### src/rtl/key_strobe_conditioner_pkg.sv
// Shared constants for the push-button conditioner: debounce state encoding
// and the lab-board default timing values.
package key_strobe_conditioner_pkg;

    // Lab-board defaults: 1 ms debounce and a 0.5 s enable period at 50 MHz.
    localparam int LAB_DEBOUNCE_CYCLES = 50000;
    localparam int LAB_STROBE_DIV      = 25000000;

    typedef enum logic {
        DB_STABLE   = 1'b0,
        DB_COUNTING = 1'b1
    } db_state_e;

endpackage : key_strobe_conditioner_pkg

### src/rtl/key_strobe_conditioner_sync_2ff.sv
// Two-flop synchroniser for one asynchronous bit, synchronous active-high reset.
module sync_2ff (
    input  logic clock,
    input  logic reset,
    input  logic d,
    output logic q
);

    logic meta;

    always_ff @(posedge clock) begin
        if (reset) begin
            meta <= 1'b0;
            q    <= 1'b0;
        end else begin
            meta <= d;
            q    <= meta;
        end
    end

endmodule : sync_2ff

### src/rtl/key_strobe_conditioner.sv
// Raw push-button -> (enable, a) for the FSM labs: synchroniser, debouncer,
// rising-edge detector, strobe divider and a one-deep event latch.
// Build option: KEY_ACTIVE_LOW_EN inverts the raw key for pull-low board buttons.
module key_strobe_conditioner
    import key_strobe_conditioner_pkg::*;
#(
    parameter int DEBOUNCE_CYCLES = LAB_DEBOUNCE_CYCLES,
    parameter int STROBE_DIV      = LAB_STROBE_DIV
) (
    input  logic      clock,
    input  logic      reset,
    input  logic      key,
    output logic      enable,
    output logic      a,
    output logic      key_level,
    output logic      key_rise,
    output logic      overrun,
    output db_state_e debounce_state
);

    localparam int CNT_W = $clog2(DEBOUNCE_CYCLES + 1);
    localparam int DIV_W = (STROBE_DIV > 1) ? $clog2(STROBE_DIV) : 1;
    localparam logic [CNT_W-1:0] CNT_LAST = CNT_W'(DEBOUNCE_CYCLES - 1);
    localparam logic [DIV_W-1:0] DIV_LAST = DIV_W'(STROBE_DIV - 1);

    logic key_in;
    logic key_sync;

`ifdef KEY_ACTIVE_LOW_EN
    assign key_in = ~key;
`else
    assign key_in = key;
`endif

    sync_2ff u_sync (
        .clock (clock),
        .reset (reset),
        .d     (key_in),
        .q     (key_sync)
    );

    // ---------------- debounce FSM ----------------
    db_state_e        state_q;
    db_state_e        state_d;
    logic [CNT_W-1:0] cnt_q;
    logic [CNT_W-1:0] cnt_d;
    logic             level_d;

    always_ff @(posedge clock) begin
        if (reset) begin
            state_q   <= DB_STABLE;
            cnt_q     <= '0;
            key_level <= 1'b0;
        end else begin
            state_q   <= state_d;
            cnt_q     <= cnt_d;
            key_level <= level_d;
        end
    end

    always_comb begin
        state_d = state_q;
        cnt_d   = cnt_q;
        level_d = key_level;
        case (state_q)
            DB_STABLE: begin
                if (key_sync != key_level) begin
                    // A one-cycle debounce window accepts the first differing sample.
                    if (DEBOUNCE_CYCLES == 1) begin
                        level_d = key_sync;
                        cnt_d   = '0;
                    end else begin
                        state_d = DB_COUNTING;
                        cnt_d   = CNT_W'(1);
                    end
                end else begin
                    cnt_d = '0;
                end
            end
            DB_COUNTING: begin
                if (key_sync == key_level) begin
                    state_d = DB_STABLE;
                    cnt_d   = '0;
                end else if (cnt_q == CNT_LAST) begin
                    level_d = key_sync;
                    state_d = DB_STABLE;
                    cnt_d   = '0;
                end else begin
                    cnt_d = cnt_q + CNT_W'(1);
                end
            end
            default: begin
                state_d = DB_STABLE;
                cnt_d   = '0;
            end
        endcase
    end

    assign debounce_state = state_q;

    // ---------------- rising-edge detect ----------------
    logic level_prev;

    always_ff @(posedge clock) begin
        if (reset) begin
            level_prev <= 1'b0;
            key_rise   <= 1'b0;
        end else begin
            level_prev <= key_level;
            key_rise   <= key_level & ~level_prev;
        end
    end

    // ---------------- strobe divider ----------------
    logic [DIV_W-1:0] div_q;
    logic             div_last;

    assign div_last = (div_q == DIV_LAST);

    always_ff @(posedge clock) begin
        if (reset) begin
            div_q  <= '0;
            enable <= 1'b0;
        end else begin
            div_q  <= div_last ? '0 : div_q + DIV_W'(1);
            enable <= div_last;
        end
    end

    // ---------------- event latch ----------------
    // enable is the valid for a; there is no ready: the FSM samples a on
    // every enable cycle, so an enable cycle always drains the latch unless
    // a new rise arrives in the same cycle, in which case the new event wins.
    always_ff @(posedge clock) begin
        if (reset) begin
            a       <= 1'b0;
            overrun <= 1'b0;
        end else begin
            if (key_rise) begin
                a <= 1'b1;
            end else if (enable) begin
                a <= 1'b0;
            end
            overrun <= key_rise & a & ~enable;
        end
    end

endmodule : key_strobe_conditioner

### config.mk
export PLATFORM = asap7
export DESIGN_NAME = key_strobe_conditioner
export DESIGN_NICKNAME = d
export VERILOG_FILES = /design/src/rtl/key_strobe_conditioner_pkg.sv /design/src/rtl/key_strobe_conditioner_sync_2ff.sv /design/src/rtl/key_strobe_conditioner.sv
export SDC_FILE = /design/constraint.sdc
export NUM_CORES = 1
export LEC_CHECK = 0
export ABC_AREA = 1
export BUFFER_PORTS_ARGS = -buffer_cell BUFx2_ASAP7_75t_R
export CAP_MARGIN = 20
export CORE_MARGIN = 1
export CORE_UTILIZATION = 31
export CORNER = BC
export CTS_BUF_LIST = BUFx2_ASAP7_75t_R BUFx4_ASAP7_75t_R BUFx8_ASAP7_75t_R
export CTS_CLUSTER_SIZE = 12
export DETAILED_ROUTE_END_ITERATION = 6
export PLACE_DENSITY = 0.55
export RECOVER_POWER = 100
export SYNTH_ARGS = -nofsm -noshare
export SYNTH_HDL_FRONTEND = slang
export SYNTH_SLANG_ARGS = --single-unit
### constraint.sdc
# times in ps, capacitances in fF
create_clock -name clock -period 415 [get_ports clock]
set_clock_uncertainty 20 [all_clocks]
set_input_delay 20.75 -clock clock [delete_from_list [all_inputs] [get_ports clock]]
set_output_delay 20.75 -clock clock [all_outputs]
set_load 3 [all_outputs]
# Word-level counts from Yosys, hierarchy flattened
# Index checks and enable logic that the tools add are counted.
[word_totals]
word_cells = 37
reg_bits = 50
in_bits = 3
[classes]
mux = 10
reduce_logical = 3
n_bitwise = 7
n_addsub = 2
eq_ne = 4
[op_table]
columns = ["cell", "n"]
rows = [
  ["16-bit two-way mux", 2],
  ["16-bit case mux with 2 select lines", 1],
  ["25-bit by 1-bit adder with 25-bit output (second input constant)", 1],
  ["25-bit == test (second input constant)", 1],
  ["16-bit by 1-bit adder with 16-bit output (second input constant)", 1],
  ["16-bit == test (second input constant)", 1],
  ["1-bit two-way mux", 6],
  ["1-bit inverter", 4],
  ["1-bit bitwise AND", 3],
  ["3-bit AND reduction", 1],
  ["1-bit case mux with 2 select lines", 1],
  ["2-bit nonzero test", 1],
  ["2-bit OR reduction", 1],
  ["1-bit == test", 1],
  ["1-bit inequality test", 1],
]

# Logic depth before layout (Yosys ltp)
[logic_depth]
depth_word = 4
depth_mapped = 8

# By module
# Synthesis repeated with hierarchy kept, for this count alone.
[hier_totals]
hier_cells = 311
area_unflattened_um2 = 41.611
[by_module_without_submodules]
columns = ["module", "cells_each", "instances", "seq_area_each_um2", "area_each_um2"]
rows = [
  ["key_strobe_conditioner", 305, 1, 13.997, 40.634],
  ["sync_2ff", 6, 1, 0.583, 0.977],
]

# Worst setup path before layout
# OpenSTA, ideal clock, no wires.
[synth_timing]
kind = "flip-flop to flip-flop"
startpoint = "register div_q[0]"
endpoint = "register div_q[19]"
synth_period_minus_slack_ps = 191.4
arrival_time_ps = 156.4
stages_incl_launch_ff = 8
n_path_buf = 1
setup_slack_ps = 223.6
cell_sequence = "DFFHQNx1 NOR2x2 NAND2x2 NOR2x1 NAND2x1 OAI21x1 BUFx6f AOI21x1"
[synth_via]
elab_chain_len = 2
[synth_rtl]
columns = ["element", "line", "source"]
rows = [
  ["from (decl)", "key_strobe_conditioner.sv:115", "logic [DIV_W-1:0] div_q;"],
  ["from (signal assigned)", "key_strobe_conditioner.sv:125", "div_q <= div_last ? '0 : div_q + DIV_W'(1);"],
  ["branches (longest 2 deep; another with 25-bit by 1-bit adder with 25-bit output)", "n/a", ""],
]
# Parallel ways; which one is timed is not known.
# A chain may end at the register's enable or synchronous reset.

# Final worst setup path
[layout_timing]
startpoint = "register div_q[0]"
endpoint = "register div_q[21]"
# Same word-level chain as after synthesis.

==> results.sh <==
export IMPL_run_status="finished clean"
export IMPL_rows=42
export IMPL_htree_levels=2
export IMPL_dieArea_sq_um=181
export IMPL_register_area_sq_um=14.6
export IMPL_tightest_slew_ps=193
export IMPL_ir_drop_uv=1580
export IMPL_endpoint_kind="flop"
export IMPL_multi_input_area_sq_um=23.4
export IMPL_netlist_area_sq_um=40.8
export IMPL_ant_nets=0
export IMPL_cts_resized_gates=0
export IMPL_yosysMostFrequentCell="NOR2x1"
export IMPL_drt_wirelength_per_cell_microns=1.41
export IMPL_vias=2344
export IMPL_synth_main_ff_cell="DFFHQNx1"
export IMPL_post_cts_repair_setup_buffers=0
export IMPL_synthDistinctLibCells=25
export IMPL_netlist_instances=317
export IMPL_grt_pass1_wl_microns=1040
export IMPL_cts_root_buf="BUFx4"
export IMPL_ys_seq_area_share_pct=35.7
export IMPL_cp_start_kind="flop"
export IMPL_portBuffers=8
export IMPL_setup_viol=0
export IMPL_slew_headroom_pct=39.8
export IMPL_critPathKind="reg2reg"
export IMPL_die_width_microns=13.5
export IMPL_period_minus_slack_ps=261
export IMPL_cp_data_arrival_time_ps=274
export IMPL_rsz0062_at_grt="no"
export IMPL_fin_nets=334
export IMPL_syn_num_nets=320
export IMPL_path_clk_slew_ps=21
export IMPL_initial_utilization_pct=31.6
export IMPL_drt_initial_drc_count=44
export IMPL_gp_congestion=0.492
export IMPL_cp_max_fo=22
export IMPL_yosys_area_top_type="DFFHQNx1"
export IMPL_die_h_microns=13.5
export IMPL_avgSynthCellArea_sq_um=0.129
export IMPL_vias_per_cell=5.65
export IMPL_slew_violations=0
export IMPL_core_area_sq_um=129
export IMPL_setup_tns_ps=0
export IMPL_ys_ff_latch=50
export IMPL_wl_m2_microns=257
export IMPL_max_cap_violations=0
export IMPL_clk_latency_ps=45
export IMPL_antennaDiodeCount=0
export IMPL_min_period_over_period_pct=62.8
export IMPL_grt_max_degree=23
export IMPL_nFillCells=640
export IMPL_cp_data_required_time_ps=428
export IMPL_clkSinkCount=50
export IMPL_cts_tree="done"
export IMPL_m4_length_microns=17
export IMPL_syn_to_final_growth_pct=7.86
export IMPL_grt_usage_pct=4.47
export IMPL_synth_top_cells_by_count="69 x NOR2x1, 50 x DFFHQNx1, 39 x INVx1"
export IMPL_grt_pass1_vias=2382
export IMPL_utilization_pct=34.1
export IMPL_synth_area_leaders="DFFHQNx1 36%, NOR2x1 15%, NAND2x1 6.0%"
export IMPL_p_leak_nw=24.6
export IMPL_pwr_density_cell_mw_per_mm2=6560
export IMPL_power_mw=0.288
export IMPL_synth_warnings=1
export IMPL_worstHoldPathType="in2reg"
export IMPL_ios=9
export IMPL_fmax_mhz=3830
export IMPL_dr_pass1_iters=3
export IMPL_drive_above_1_share_pct=21.1
export IMPL_gr_total_overflow=0
export IMPL_async_reset_ff_share_pct=0
export IMPL_hpwl_microns=446
export IMPL_wirelength_microns=587
export IMPL_route_m3_wl_microns=295
export IMPL_synth_top_cell_area_share_pct=35.7
export IMPL_final_hold_viol_count=0
export IMPL_drcViolationCount=0
export IMPL_cts_buffer_depth=2
export IMPL_cts_buffers=5
## path summary, 6_finish.rpt
check              end  slack [ps]  cells after the start  startpoint
min reg2reg   key_rise          15                      1  level_prev
max          div_q[21]         154                      6    div_q[0]
min           u_sync.q           3                      5       reset
max reg2reg  div_q[21]         154                      6    div_q[0]
## stage by stage
stage	cell area [sq um]	hold WS [ps]	setup WS [ps]	instances
5_1_grt	44.0	4.19	142	415
3_5_place_dp	42.9	14.6	168	400
4_1_cts	44.2	6.56	168	415
3_3_place_gp	42.9	14.7	172	400
2_1_floorplan	40.8	2.90	224	317
6_report	44.0	3.27	154	415
## metal layers
layer / GRT usage, % / vias up
M1: - / 1017
M7: 0 / -
M3: 9.16 / 32
M2: 9.52 / 1279
M4: 1.44 / 14
M5: 1.64 / 2
M6: 0 / 0
## final cells by class
| class | count | share of cell area, % |
|---|---|---|
| Clock buffer | 5 | 1.16 |
| Clock inverter | 2 | 0.398 |
| Inverter | 40 | 3.98 |
| Multi-Input combinational cell | 218 | 53.1 |
| Sequential cell | 50 | 33.1 |
| Tap cell | 84 | 5.57 |
| Timing Repair Buffer | 16 | 2.65 |
## power breakdown
group / switching, mW / internal, mW / total [mW]
Combinational: 0.00568 / 0.00460 / 0.0103
Sequential: 0.00130 / 0.182 / 0.183
Clock: 0.0626 / 0.0324 / 0.0950
Total: 0.0696 / 0.219 / 0.288
## cell usage in the layout (no fill, tap or decap), types with 7 or more instances in the layout
master    netlist  final
NAND3x1        14     14
AND2x2         12     12
DFFHQNx1       50     50
AOI21x1        11     11
OAI21x1         9      9
INVx1          39     40
BUFx2           2     16
XNOR2x2         7      7
AO21x1          7      7
NAND2x1        28     29
NOR2x1         69     70
XOR2x2         15     15
AND3x1         16     16
## sequential cells by signal, indices dropped and copies added (netlist names)
register	cells
enable	1
debounce_state	1
a	1
overrun	1
div_q	25
cnt_q	16
u_sync.q	1
key_rise	1
key_level	1
u_sync.meta	1
level_prev	1
## critical path, cell delays in order, from the launching register on
cell,delay [ps]
DFFHQNx1,47
NOR2x1,21
NAND2x1,30
NOR2x1,18
NAND2x1,15
OAI21x1,66
AOI21x1,25
## what timing repair did
item | in CTS | in global routing
setup endpoints to repair | 0 | 0
endpoints found under the hold margin | 13 | 0
hold buffers | 8 | 0
## cells by family after synthesis
group | Yosys count | share of synthesized area (%)
and+or+nand+nor | 163 | 40.1
DFF | 50 | 35.7
buffers and inverters | 49 | 6.68
AOI/OAI and AO/OA | 33 | 8.79
xor gates and xnor gates | 22 | 8.65
Power figures use the tool's default switching activity.
